**src/rtl/sram_req_arbiter.sv**
```systemverilog
// Round-robin arbiter that serialises N requester ports onto one SRAM port.
// Latency: command registered 1 cycle after accept, read response 2 cycles after accept.
// Backpressure: req_ready is a one-hot grant, forced low during reset, drain and dump.
module sram_req_arbiter #(
  parameter int N_PORTS     = 4,
  parameter int ADDR_W      = 12,
  parameter int DATA_W      = 8,
  parameter int DUMP_CYCLES = 4
) (
  input  logic                      clk,
  input  logic                      rst,
  input  logic [N_PORTS-1:0]        req_valid,
  output logic [N_PORTS-1:0]        req_ready,
  input  logic [N_PORTS-1:0]        req_write,
  input  logic [2*N_PORTS-1:0]      req_byte_en,
  input  logic [N_PORTS*ADDR_W-1:0] req_addr,
  input  logic [N_PORTS*DATA_W-1:0] req_wdata,
  output logic [N_PORTS-1:0]        rsp_valid,
  output logic [DATA_W-1:0]         rsp_rdata,
  input  logic                      dump_req,
  output logic                      dump_busy,
  output logic                      mem_write,
  output logic                      mem_read,
  output logic [1:0]                mem_byte_en,
  output logic [ADDR_W-1:0]         mem_addr,
  output logic [DATA_W-1:0]         mem_wdata,
  input  logic [DATA_W-1:0]         mem_rdata,
  output logic                      mem_dump
);

  localparam int PTR_W = $clog2(N_PORTS);
  localparam int CNT_W = $clog2(DUMP_CYCLES + 1);
  localparam logic [CNT_W-1:0] CNT_LAST = CNT_W'(DUMP_CYCLES - 1);
  localparam logic [PTR_W-1:0] PTR_LAST = PTR_W'(N_PORTS - 1);

  typedef enum logic [1:0] {
    S_NORMAL = 2'd0,
    S_DRAIN  = 2'd1,
    S_DUMP   = 2'd2
  } state_t;

  state_t             state;
  state_t             state_nxt;
  logic [PTR_W-1:0]   ptr;
  logic [PTR_W-1:0]   grant_idx;
  logic               grant_found;
  logic [PTR_W:0]     scan_idx;
  logic [N_PORTS-1:0] grant_oh;
  logic               accept;
  logic [PTR_W-1:0]   cmd_port;
  logic [CNT_W-1:0]   dump_cnt;

  // Search for the first valid port at or after the round-robin pointer.
  always_comb begin
    grant_found = 1'b0;
    grant_idx   = '0;
    scan_idx    = '0;
    for (int k = 0; k < N_PORTS; k++) begin
      scan_idx = {1'b0, ptr} + (PTR_W + 1)'(k);
      if (scan_idx >= (PTR_W + 1)'(N_PORTS)) begin
        scan_idx = scan_idx - (PTR_W + 1)'(N_PORTS);
      end
      if (!grant_found && req_valid[scan_idx[PTR_W-1:0]]) begin
        grant_found = 1'b1;
        grant_idx   = scan_idx[PTR_W-1:0];
      end
    end
  end

  assign grant_oh  = grant_found ? (N_PORTS'(1) << grant_idx) : '0;
  assign req_ready = (state == S_NORMAL && !rst) ? grant_oh : '0;
  assign accept    = |(req_valid & req_ready);

  // Pointer moves past the port just served; otherwise it holds.
  always_ff @(posedge clk) begin
    if (rst) begin
      ptr <= '0;
    end else if (accept) begin
      ptr <= (grant_idx == PTR_LAST) ? '0 : grant_idx + PTR_W'(1);
    end
  end

  // Command register: strobes last one cycle, address/data/enables hold between commands.
  always_ff @(posedge clk) begin
    if (rst) begin
      mem_write   <= 1'b0;
      mem_read    <= 1'b0;
      mem_byte_en <= '0;
      mem_addr    <= '0;
      mem_wdata   <= '0;
      cmd_port    <= '0;
    end else begin
      mem_write <= accept &  req_write[grant_idx];
      mem_read  <= accept & ~req_write[grant_idx];
      if (accept) begin
        mem_byte_en <= req_byte_en[2*int'(grant_idx) +: 2];
        mem_addr    <= req_addr[int'(grant_idx)*ADDR_W +: ADDR_W];
        mem_wdata   <= req_wdata[int'(grant_idx)*DATA_W +: DATA_W];
        cmd_port    <= grant_idx;
      end
    end
  end

  // Response register: the memory returns read data the cycle after mem_read.
  always_ff @(posedge clk) begin
    if (rst) begin
      rsp_valid <= '0;
    end else begin
      rsp_valid <= mem_read ? (N_PORTS'(1) << cmd_port) : '0;
    end
  end

  assign rsp_rdata = mem_rdata;

  // Dump sequencer state register.
  always_ff @(posedge clk) begin
    if (rst) begin
      state <= S_NORMAL;
    end else begin
      state <= state_nxt;
    end
  end

  // Next state. Grants stop on entering DRAIN, so once the command register is
  // empty the response register empties on the same edge and the dump may start.
  always_comb begin
    state_nxt = state;
    case (state)
      S_NORMAL: if (dump_req)                  state_nxt = S_DRAIN;
      S_DRAIN:  if (!(mem_write || mem_read))  state_nxt = S_DUMP;
      S_DUMP:   if (dump_cnt == CNT_LAST)      state_nxt = S_NORMAL;
      default:                                 state_nxt = S_NORMAL;
    endcase
  end

  // Counts dump cycles; cleared outside DUMP and saturates at the final cycle.
  always_ff @(posedge clk) begin
    if (rst) begin
      dump_cnt <= '0;
    end else if (state != S_DUMP) begin
      dump_cnt <= '0;
    end else if (dump_cnt != CNT_LAST) begin
      dump_cnt <= dump_cnt + CNT_W'(1);
    end
  end

  assign mem_dump  = (state == S_DUMP);
  assign dump_busy = (state != S_NORMAL);

endmodule

```
**config.mk**
```make
export PLATFORM = ihp-sg13g2
export DESIGN_NAME = sram_req_arbiter
export DESIGN_NICKNAME = d
export VERILOG_FILES = /design/src/rtl/sram_req_arbiter.sv
export SDC_FILE = /design/constraint.sdc
export NUM_CORES = 1
export LEC_CHECK = 0
export BUFFER_PORTS_ARGS = -buffer_cell sg13g2_buf_2
export CAP_MARGIN = 10
export CORE_ASPECT_RATIO = 0.6
export CORE_UTILIZATION = 49
export DETAILED_ROUTE_END_ITERATION = 7
export PLACE_DENSITY = 0.95
export SETUP_SLACK_MARGIN = 0.5
export SYNTH_ARGS = -nofsm -noshare
export SYNTH_HDL_FRONTEND = slang
export SYNTH_SLANG_ARGS = --single-unit
```
**constraint.sdc**
```tcl
create_clock -name clk -period 3.2 [get_ports clk]
set_input_delay 0.48 -clock clk [delete_from_list [all_inputs] [get_ports clk]]
set_output_delay 0.48 -clock clk [all_outputs]
set_load 0.03 [all_outputs]
```
==> results.toml, run 1 <==
[cts]
clock_sink_count = 37
number_of_h_tree_levels = 3
post_cts.repair.setup_buffers = 0
post_cts.resized_instances = 0
cts_inserted_buffers = 9
clkTransAtPathRegs_ns = 0.04
cts_tree = "built"
clk_root_buffer_cell = "buf_4"
cts.path.max_buffers = 2
cts_hold_buf = 0
clock_latency_on_the_worst_skew_pair_ns = 0.22

[synthesis]
synth_compound_area_share_pct = 15.4
synth.area.top_cells = "dfrbpq_1 44%, mux2_1 14%, a22oi_1 6.4%, buf_8 5.2%, nand2_1 4.3%"
synth_seq_cells = 37
synth_top_area_cell = "dfrbpq_1"
syn_avg_cell_area_um2 = 17.4
synthDominantCellAreaShare_pct = 44.4
netlist_area_um2 = 4080
synth-main-ff-cell = "dfrbpq_1"
muxShareOfSynthArea_pct = 14.7
xor_xnor_fraction_of_synth_area_pct = 0.355
post_synth_num_cell_types = 30
syn_inst = 235
yosys_warnings = 1
synth_simple_gate_area_share_pct = 15.3
synth.yosys.seq_area_share_pct = 44.4
synth_comb_area_leader = "compound AO/OA/AOI/OAI gates"

[sta]
timing.setup.tns_ns = 0
hold_violations = 0
max_freq_mhz = 472
worst_slew_margin_rel_pct = 82.4
rsz0062_at_grt = "no"
fanout_violations = 0
post_route_fraction_of_the_period_consumed_by_the_critical_path_pct = 66.2
layout_setup_ws_ns = 1.08
post-route-min-period_ns = 2.12
final-max-slew-violation-count = 0
fin_worst_skew_ns = 0.00306
max_slew.worst_pin.slew_ns = 0.441
hold-worst-slack_ns = 0.300
setup_violations = 0

[routing]
drt.antenna.violating_nets = 0
detailed_route_wire_length_mm = 10.4
vias = 2135
drc = 0
initialDrtViolationCount = 119
mean_number_of_vias_per_cell = 5.18
wl_per_cell_um = 25.3
firstDrtPassIters = 4

[status]
outcome = "finished, final reports clean"

[power_and_ir_drop]
static-leakage-power_nw = 195
cellPowerDensity_nw_per_um2 = 269
vdd.ir_drop.worst_mv = 5.73

[die]
initial_core_util_pct = 51.0
die_height_um = 106
core.rowCount = 18
nWellTaps = 0
die-area_um2 = 16200
floorplan.io_pins = 149
floorplan.die.width_um = 153
core_area_um2 = 8000

[global_routing]
grt_start_max_net_pins = 9
global_route_wire_length_before_repair_mm = 15.9
number_of_global_route_vias_before_repair = 2313
globalRouteOverflowTotal = 0
antenna_found_initial = 0
globalRouteTotalUtil_pct = 8.91

[final_layout]
layout.core_utilization_pct = 68.4
final_common_cell = "buf_2"
antenna-diode-count = 0
area.growth.synth_to_final_pct = 34.0
drive_gt1_share_pct = 35.9
top_library_cells_by_usage_in_the_layout_fill_and_taps_aside = "133 x buf_2, 37 x dfrbpq_1, 37 x tiehi"
layout.nets = 518

[worst_setup_path]
cp-start-kind = "primary input"
timing.critical_path.required_ns = 2.72
reg2reg_to = "mem_addr[10]$_SDFFE_PP0P_"
worst_r2r_path_depth = 9
arrival_time_worst_endpoint_ns = 1.64
r2r_start = "ptr[1]$_SDFFE_PP0P_"
critical_path_sink_type = "primary output"
crit_path_max_fanout = 7
criticalPathCategory = "primary input to primary output"
ff2ff_setup_slack_ns = 1.37

[place]
dp_hpwl_mm = 9.00
routability_congestion_estimate = 0.593
buffer_ports.inserted = 132
pre_cts_slack_ns = 1.10

[min_path]
worstHoldEndpoint = "rsp_valid[0]$_SDFF_PP0_"
hold_depth = 1
hold_class = "register to register"
min_from = "cmd_port[0]$_SDFFE_PP0P_"

[flow_run]
maxCapViolCount = 0
## power breakdown
group          switching, mW  internal, mW
Clock                  0.102         0.106
Combinational          0.265         0.210
Sequential            0.0404         0.748
Total                  0.407          1.06
## sequential cells by signal, summed over array words and instances (netlist names)
name / count
mem_write: 1
mem_wdata: 8
dump_cnt: 3
ptr: 2
cmd_port: 2
state: 2
mem_byte_en: 2
mem_read: 1
rsp_valid: 4
mem_addr: 12
## worst max-delay path, stage by stage
cell and delay, ns:
buf_2 0.08, a21o_1 0.13, a21oi_2 0.06, o21ai_1 0.36, and2_1 0.26, nor2b_2 0.14
buf_2 0.12
## worst max-delay path by stage
stage,slack (ns),start,depth (start not counted),to
after floorplan,1.43,req_valid[0],7,req_ready[2]
after global routing,0.95,ptr[1]$_SDFFE_PP0P_,6,req_ready[0]
final,1.08,req_valid[0],7,req_ready[0]
after CTS,1.09,req_valid[0],7,req_ready[0]
after global placement,1.14,req_valid[0],7,req_ready[0]
after detailed placement,1.10,req_valid[0],7,req_ready[0]
## layout make-up
type	count	area, um2
fillers	394	2530
inverters	7	38.1
clock buffers	9	131
clock inverters	3	16.3
tie cells	37	269
flip-flops and latches	37	1810
repair buffers	151	1340
multi-input cells	168	1870
## synthesized netlist by cell type, types with 3 or more instances
cell	count
mux2_1	31
nand2_1	24
nor2_1	10
nor2b_1	17
buf_1	8
buf_2	3
dfrbpq_1	37
o21ai_1	18
a22oi_1	24
inv_1	7
nor3_1	6
a21oi_1	18
buf_8	9
## logic make-up (layout without fill, tap and decap cells)
kind of cell / Yosys count / in the layout
buffers and inverters: 29 / 170
AOI/OAI and AO/OA: 63 / 63
and+or+nand+nor: 72 / 72
DFF: 37 / 37
xor gates and xnor gates: 1 / 1
other: 1 / 37
muxes: 32 / 32
## stage by stage
step | power, mW | instances | instance area, um2
global placement | 1.25 | 400 | 5330
floorplan | 1.16 | 271 | 4350
finish | 1.47 | 412 | 5470
global route | 1.55 | 412 | 5470
CTS | 1.48 | 412 | 5470
detailed placement | 1.27 | 400 | 5330
## routing by layer
metal	vias to the layer above	global-route usage, %	wire, um
Metal1	1168	-	-
Metal2	929	22.6	5670
Metal3	38	14.3	4530
Metal4	0	0	225
Metal5	-	0	0
No activity file was read; power rests on OpenSTA's default activity.
==> run 2, diff against run 1 <==
--- a/config.mk
+++ b/config.mk
@@ -5,12 +5,13 @@
 export SDC_FILE = /design/constraint.sdc
 export NUM_CORES = 1
 export LEC_CHECK = 0
+export ABC_AREA = 1
 export BUFFER_PORTS_ARGS = -buffer_cell sg13g2_buf_2
 export CAP_MARGIN = 10
 export CORE_ASPECT_RATIO = 0.6
-export CORE_UTILIZATION = 49
+export CORE_UTILIZATION = 44
 export DETAILED_ROUTE_END_ITERATION = 7
-export PLACE_DENSITY = 0.95
+export PLACE_DENSITY = 0.89
 export SETUP_SLACK_MARGIN = 0.5
 export SYNTH_ARGS = -nofsm -noshare
 export SYNTH_HDL_FRONTEND = slang
==> constraint.sdc (replaced) <==
create_clock -name clk -period 1.85 [get_ports clk]
set_input_delay 0.2775 -clock clk [delete_from_list [all_inputs] [get_ports clk]]
set_output_delay 0.2775 -clock clk [all_outputs]
set_load 0.03 [all_outputs]
==> results.toml, run 2 <==
[routing]
firstDrtPassIters = 4
detailed_route_wire_length_mm = 14.9
vias = 3342
drt.antenna.violating_nets = 0
route.top_layer_used = "Metal5"
metal4WireLength_um = 686
routed-wl-metal3_mm = 6.77
drt_metal2_wl_mm = 7.42
drc = 0
wl_per_cell_um = 24.2
initialDrtViolationCount = 172
mean_number_of_vias_per_cell = 5.43

[final_layout]
top_library_cells_by_usage_in_the_layout_fill_and_taps_aside = "145 x buf_2, 81 x nand3_1, 76 x nand2_1"
ff_latch_area_um2 = 1810
final_design_area_no_fill_um2 = 7310
multi_input_gate_area_in_the_final_layout_um2 = 2770
antenna-diode-count = 0
area.growth.synth_to_final_pct = 46.6
layout.nets = 717
largest_registers = "mem_addr (12), mem_wdata (8), rsp_valid (4)"
largest_register_ff_count = 12
final_common_cell = "buf_2"
drive_gt1_share_pct = 40.2
register_containing_the_most_flip_flops_in_the_final_layout = "mem_addr"
layout.core_utilization_pct = 67.3
fin_cells = 615
layout.filler_cells = 539

[cts]
number_of_h_tree_levels = 3
cts_inserted_buffers = 9
clk_root_buffer_cell = "buf_4"
clkTransAtPathRegs_ns = 0.04
clock_sink_count = 37
cts.path.max_buffers = 2
clock_latency_on_the_worst_skew_pair_ns = 0.22
cts_tree = "built"

[die]
floorplan.io_pins = 149
initial_core_util_pct = 45.9
floorplan.die.width_um = 172
nWellTaps = 0
die-area_um2 = 20300
core.rowCount = 21
core_area_um2 = 10900
die_height_um = 117

[global_routing]
number_of_global_route_vias_before_repair = 3396
globalRouteOverflowTotal = 0
globalRouteTotalUtil_pct = 9.52
global_route_wire_length_before_repair_mm = 21.9
grt_start_max_net_pins = 9
antenna_found_initial = 0

[sta]
hold_violations = 0
final-max-slew-violation-count = 0
post-route-min-period_ns = 1.72
post_route_fraction_of_the_period_consumed_by_the_critical_path_pct = 92.8
layout_setup_ws_ns = 0.134
max_freq_mhz = 583
fanout_violations = 0
hold-worst-slack_ns = 0.230
timing.setup.tns_ns = 0
rsz0062_at_grt = "yes"
fin_worst_skew_ns = 0.00881
worst_slew_margin_rel_pct = 92.2
max_slew.worst_pin.slew_ns = 0.195
setup_violations = 0

[place]
dp_hpwl_mm = 11.7
routability_congestion_estimate = 0.623
dp.cells = 578
buffer_ports.inserted = 132
pre_cts_slack_ns = 0.129
placed_cell_area_um2 = 6440

[worst_setup_path]
path_cells = "buf_8 -> xnor2_1 -> nor2_2 -> nor2_2 -> nand3_1 -> buf_1 -> nand2_1 -> nor2b_2 -> nor3_2 -> buf_8"
critical_path_sink_type = "primary output"
timing.critical_path.max_delay_family = "simple AND/OR/NAND/NOR gates"
arrival_time_worst_endpoint_ns = 1.44
timing.critical_path.slowest_stage_cell = "dfrbpq_2"
path_buf_inv = 3
cp-start-kind = "register"
timing.critical_path.required_ns = 1.57
criticalPathCategory = "register to primary output"
slowest_delay_ns = 0.24
crit_path_max_fanout = 5

[power_and_ir_drop]
vdd.ir_drop.worst_mv = 24.4
power.combinational.fraction_pct = 65.6
cellInternalPower_mw = 3.26
cellPowerDensity_nw_per_um2 = 747
netSwitchingFraction_pct = 40.4
total_switching_power_mw = 2.20
clockPowerShare_pct = 7.4
static-leakage-power_nw = 280
total_power_mw = 5.46
sequentialPowerShare_pct = 27.0

[synthesis]
synth.area.top_cells = "dfrbpq_1 36%, nand3_1 15%, nand2_1 13%, nor2_1 5.5%, a21oi_1 3.6%"
syn_avg_cell_area_um2 = 12.4
netlist_area_um2 = 4990
synth.yosys.seq_area_share_pct = 36.3
synth_top_area_cell = "dfrbpq_1"
synth_seq_cells = 37
syn_inst = 403
post_synth_most_frequent_cells = "90 x nand2_1, 81 x nand3_1, 38 x nor2_1"
most_frequent_cell_after_synthesis = "nand2_1"
yosys_warnings = 1
post_synth_num_cell_types = 24
synth-main-ff-cell = "dfrbpq_1"
synthDominantCellAreaShare_pct = 36.3

[status]
outcome = "finished, final reports clean"

[min_path]
hold_class = "primary input to register"

[flow_run]
maxCapViolCount = 0
-- run 2: cell families (layout without fill, tap and decap cells) --
kind of cell | after synthesis | in the layout | synth area share, %
DFF | 37 | 37 | 36.3
other | 1 | 37 | 0.146
and+or+nand+nor | 252 | 252 | 42.0
buffers and inverters | 64 | 240 | 11.2
AOI/OAI and AO/OA | 47 | 47 | 9.75
xor gates and xnor gates | 2 | 2 | 0.582
-- run 2: power by group through the flow --
stage	sequential [mW]	clock, mW	combinational, mW
global route	1.49	0.456	3.86
CTS	1.47	0.420	2.94
detailed placement	1.48	0	2.51
finish	1.47	0.406	3.58
floorplan	1.62	0	1.80
global placement	1.47	0	2.43
-- run 2: metal layers --
layer	vias up	GRT usage, %
Metal1	1730	-
Metal2	1480	21.9
Metal3	130	16.5
Metal4	2	0.111
Metal5	-	0
-- run 2: cell type report --
class / count / share of cell area (%)
repair buffers: 194 / 28.8
clock inverters: 3 / 0.223
clock buffers: 13 / 2.18
flip-flops and latches: 37 / 24.8
inverters: 30 / 2.31
tie cells: 37 / 3.67
multi-input cells: 301 / 37.9
-- run 2: path summary, 6_finish.rpt --
| path | end | slack [ns] | cells after the start | startpoint |
|---|---|---|---|---|
| setup / recovery | req_ready[2] | 0.13 | 10 | ptr[0]$_SDFFE_PP0P_ |
| hold / removal | ptr[0]$_SDFFE_PP0P_ | 0.23 | 2 | rst |
| setup reg to reg | mem_addr[1]$_SDFFE_PP0P_ | 0.16 | 16 | ptr[0]$_SDFFE_PP0P_ |
| hold reg to reg | rsp_valid[1]$_SDFF_PP0_ | 0.29 | 1 | cmd_port[1]$_SDFFE_PP0P_ |
-- run 2: timing repair --
item	4_1_cts	5_1_grt
endpoints found under the setup margin	31	32
hold buffers	0	0
setup buffers	15	6
pin swaps	11	20
endpoints found under the hold margin	0	0
resized for setup	56	44
-- run 2: worst reg2reg max path, stage delays in order, from the launching register on --
cell	delay, ns
dfrbpq_2	0.24
buf_8	0.10
xnor2_1	0.15
nor2_2	0.09
nor2_2	0.09
nand3_1	0.13
buf_1	0.10
nand2_1	0.04
nor2b_2	0.06
buf_1	0.08
buf_2	0.08
buf_8	0.08
buf_8	0.08
nand3_1	0.04
nand2_1	0.07
nor3_1	0.11
nor2b_1	0.05
==> run 3, diff against run 2 <==
==> constraint.sdc (replaced) <==
create_clock -name clk -period 1.85 [get_ports clk]
set_input_delay 0.555 -clock clk [delete_from_list [all_inputs] [get_ports clk]]
set_output_delay 0.555 -clock clk [all_outputs]
set_load 0.03 [all_outputs]
==> results.toml, run 3 (synthesized netlist as in run 2, its figures left out) <==
[worst_setup_path]
path_common_cell = "buf_1"
crit_path_start = "req_valid[0]"
timing.critical_path.slowest_stage_cell = "o21ai_1"
cp-start-kind = "primary input"
timing.critical_path.required_ns = 1.95
path_cells = "buf_16 -> buf_1 -> nand2_2 -> nand2_2 -> nor2_2 -> nand4_1 -> nand3_1 -> buf_4 -> nand2_2 -> buf_1 -> buf_2 -> buf_1 -> buf_1 -> buf_1 -> buf_1 -> buf_1 -> buf_1 -> buf_2 -> buf_2 -> o21ai_1 -> nor2_1 -> nor2_1"
arrival_time_worst_endpoint_ns = 2.33
criticalPathCategory = "primary input to register"
slowest_delay_ns = 0.18
r2r_start = "ptr[0]$_SDFFE_PP0P_"
crit_path_max_fanout = 3
critical_path_sink_type = "register"

[global_routing]
globalRouteTotalUtil_pct = 9.87
global_route_wire_length_before_repair_mm = 22.8
antenna_found_initial = 0
number_of_global_route_vias_before_repair = 3478
grt_start_max_net_pins = 9
globalRouteOverflowTotal = 0

[die]
initial_core_util_pct = 45.9
die_height_um = 117
core_area_um2 = 10900
floorplan.io_pins = 149
core.rowCount = 21
die-area_um2 = 20300
nWellTaps = 0
floorplan.die.width_um = 172

[cts]
clock_latency_on_the_worst_skew_pair_ns = 0.22
clk_root_buffer_cell = "buf_4"
cts.path.max_buffers = 2
number_of_h_tree_levels = 3
cts_tree = "built"
cts_hold_buf = 0
cts_inserted_buffers = 9
clock_sink_count = 37
clkTransAtPathRegs_ns = 0.04

[sta]
rsz0062_at_grt = "yes"
post_route_fraction_of_the_period_consumed_by_the_critical_path_pct = 120
post-route-min-period_ns = 2.23
hold_violations = 0
fin_worst_skew_ns = 0.00315
final-max-slew-violation-count = 0
layout_setup_ws_ns = -0.378
max_freq_mhz = 449
setup_violations = 20
max_slew.worst_pin.slew_ns = 0.226
fanout_violations = 0
worst_slew_margin_rel_pct = 91.0

[routing]
detailed_route_wire_length_mm = 16.8
drc = 0
drt.antenna.violating_nets = 0
mean_number_of_vias_per_cell = 5.60
firstDrtPassIters = 7
wl_per_cell_um = 26.0
vias = 3618
initialDrtViolationCount = 221

[min_path]
hold_class = "register to register"
min_from = "cmd_port[1]$_SDFFE_PP0P_"

[place]
dp.cells = 590
routability_congestion_estimate = 0.618
dp_hpwl_mm = 11.8
buffer_ports.inserted = 132

[status]
failing_checks = "negative setup slack"
outcome = "finished with violations"

[final_layout]
ff_latch_area_um2 = 1820
top_library_cells_by_usage_in_the_layout_fill_and_taps_aside = "141 x buf_2, 81 x nand3_1, 55 x nand2_2"
largest_register_ff_count = 12
layout.filler_cells = 484
largest_registers = "mem_addr (12), mem_wdata (8), rsp_valid (4)"
fin_cells = 646
layout.nets = 752
final_common_cell = "buf_2"
drive_gt1_share_pct = 50.2
area.growth.synth_to_final_pct = 66.1
antenna-diode-count = 0
multi_input_gate_area_in_the_final_layout_um2 = 2990
register_containing_the_most_flip_flops_in_the_final_layout = "mem_addr"

[power_and_ir_drop]
static-leakage-power_nw = 242
clockPowerShare_pct = 5.7
sequentialPowerShare_pct = 22.5
netSwitchingFraction_pct = 39.3
vdd.ir_drop.worst_mv = 13.6
total_switching_power_mw = 2.57
power.combinational.fraction_pct = 71.8
total_power_mw = 6.55
cellInternalPower_mw = 3.98
cellPowerDensity_nw_per_um2 = 791

[flow_run]
maxCapViolCount = 0
run 3: layout make-up:
class	count	area share (%)
Multi-Input combinational cell	301	36.1
Timing Repair Buffer	229	34.6
Sequential cell	37	21.9
Tie cell	37	3.24
Inverter	30	2.45
Clock buffer	9	1.58
Clock inverter	3	0.197
run 3: power groups by stage:
| stage | combinational, mW | clock (mW) | sequential [mW] |
|---|---|---|---|
| floorplan | 1.94 | 0 | 1.62 |
| detailed placement | 2.63 | 0 | 1.47 |
| global placement | 2.53 | 0 | 1.47 |
| global route | 5.01 | 0.415 | 1.49 |
| finish | 4.71 | 0.374 | 1.47 |
| CTS | 3.92 | 0.384 | 1.46 |
run 3: metal layers:
layer | part of all wire, % | global-route usage [%] | wire length (um) | vias to the layer above
Metal5 | 0.32 | 0 | 54 | -
Metal4 | 7.1 | 0.730 | 1200 | 4
Metal3 | 41 | 15.6 | 6880 | 187
Metal2 | 52 | 24.0 | 8650 | 1637
Metal1 | - | - | - | 1790
run 3: path summary, 6_finish.rpt:
| kind | endpoint | slack [ns] | cells past startpoint |
|---|---|---|---|
| worst min register to register | rsp_valid[1]$_SDFF_PP0_ | 0.29 | 1 |
| worst max-delay path | mem_write$_SDFF_PP0_ | -0.38 | 22 |
| worst min-delay path | rsp_valid[1]$_SDFF_PP0_ | 0.29 | 1 |
| worst max register to register | mem_write$_SDFF_PP0_ | -0.35 | 21 |
run 3: per-stage QoR:
stage / hold slack [ns] / TNS (ns) / cell area [um2] / util (%) / setup WS, ns
after floorplan: 0.250 / -0.0792 / 5440 / - / -0.0467
after global placement: 0.262 / -2.39 / 6620 / 61.0 / -0.124
after detailed placement: 0.272 / -3.99 / 6620 / 61.0 / -0.190
after CTS: 0.286 / -0.446 / 7770 / 71.6 / -0.118
after global routing: 0.310 / -4.36 / 8290 / 76.3 / -0.489
final: 0.289 / -1.84 / 8290 / 76.3 / -0.378
run 3: worst max-delay path: cells and delay by family:
kind,cells,cell delay (ns)
buffers and inverters,13,0.91
AND/OR/NAND/NOR,8,0.66
AO/OA/AOI/OAI,1,0.18
run 3: repair_timing:
item	CTS	global route
resized for setup	130	42
hold endpoints to repair	0	0
endpoints found under the setup margin	32	33
pin swaps	41	37
setup buffers	22	22
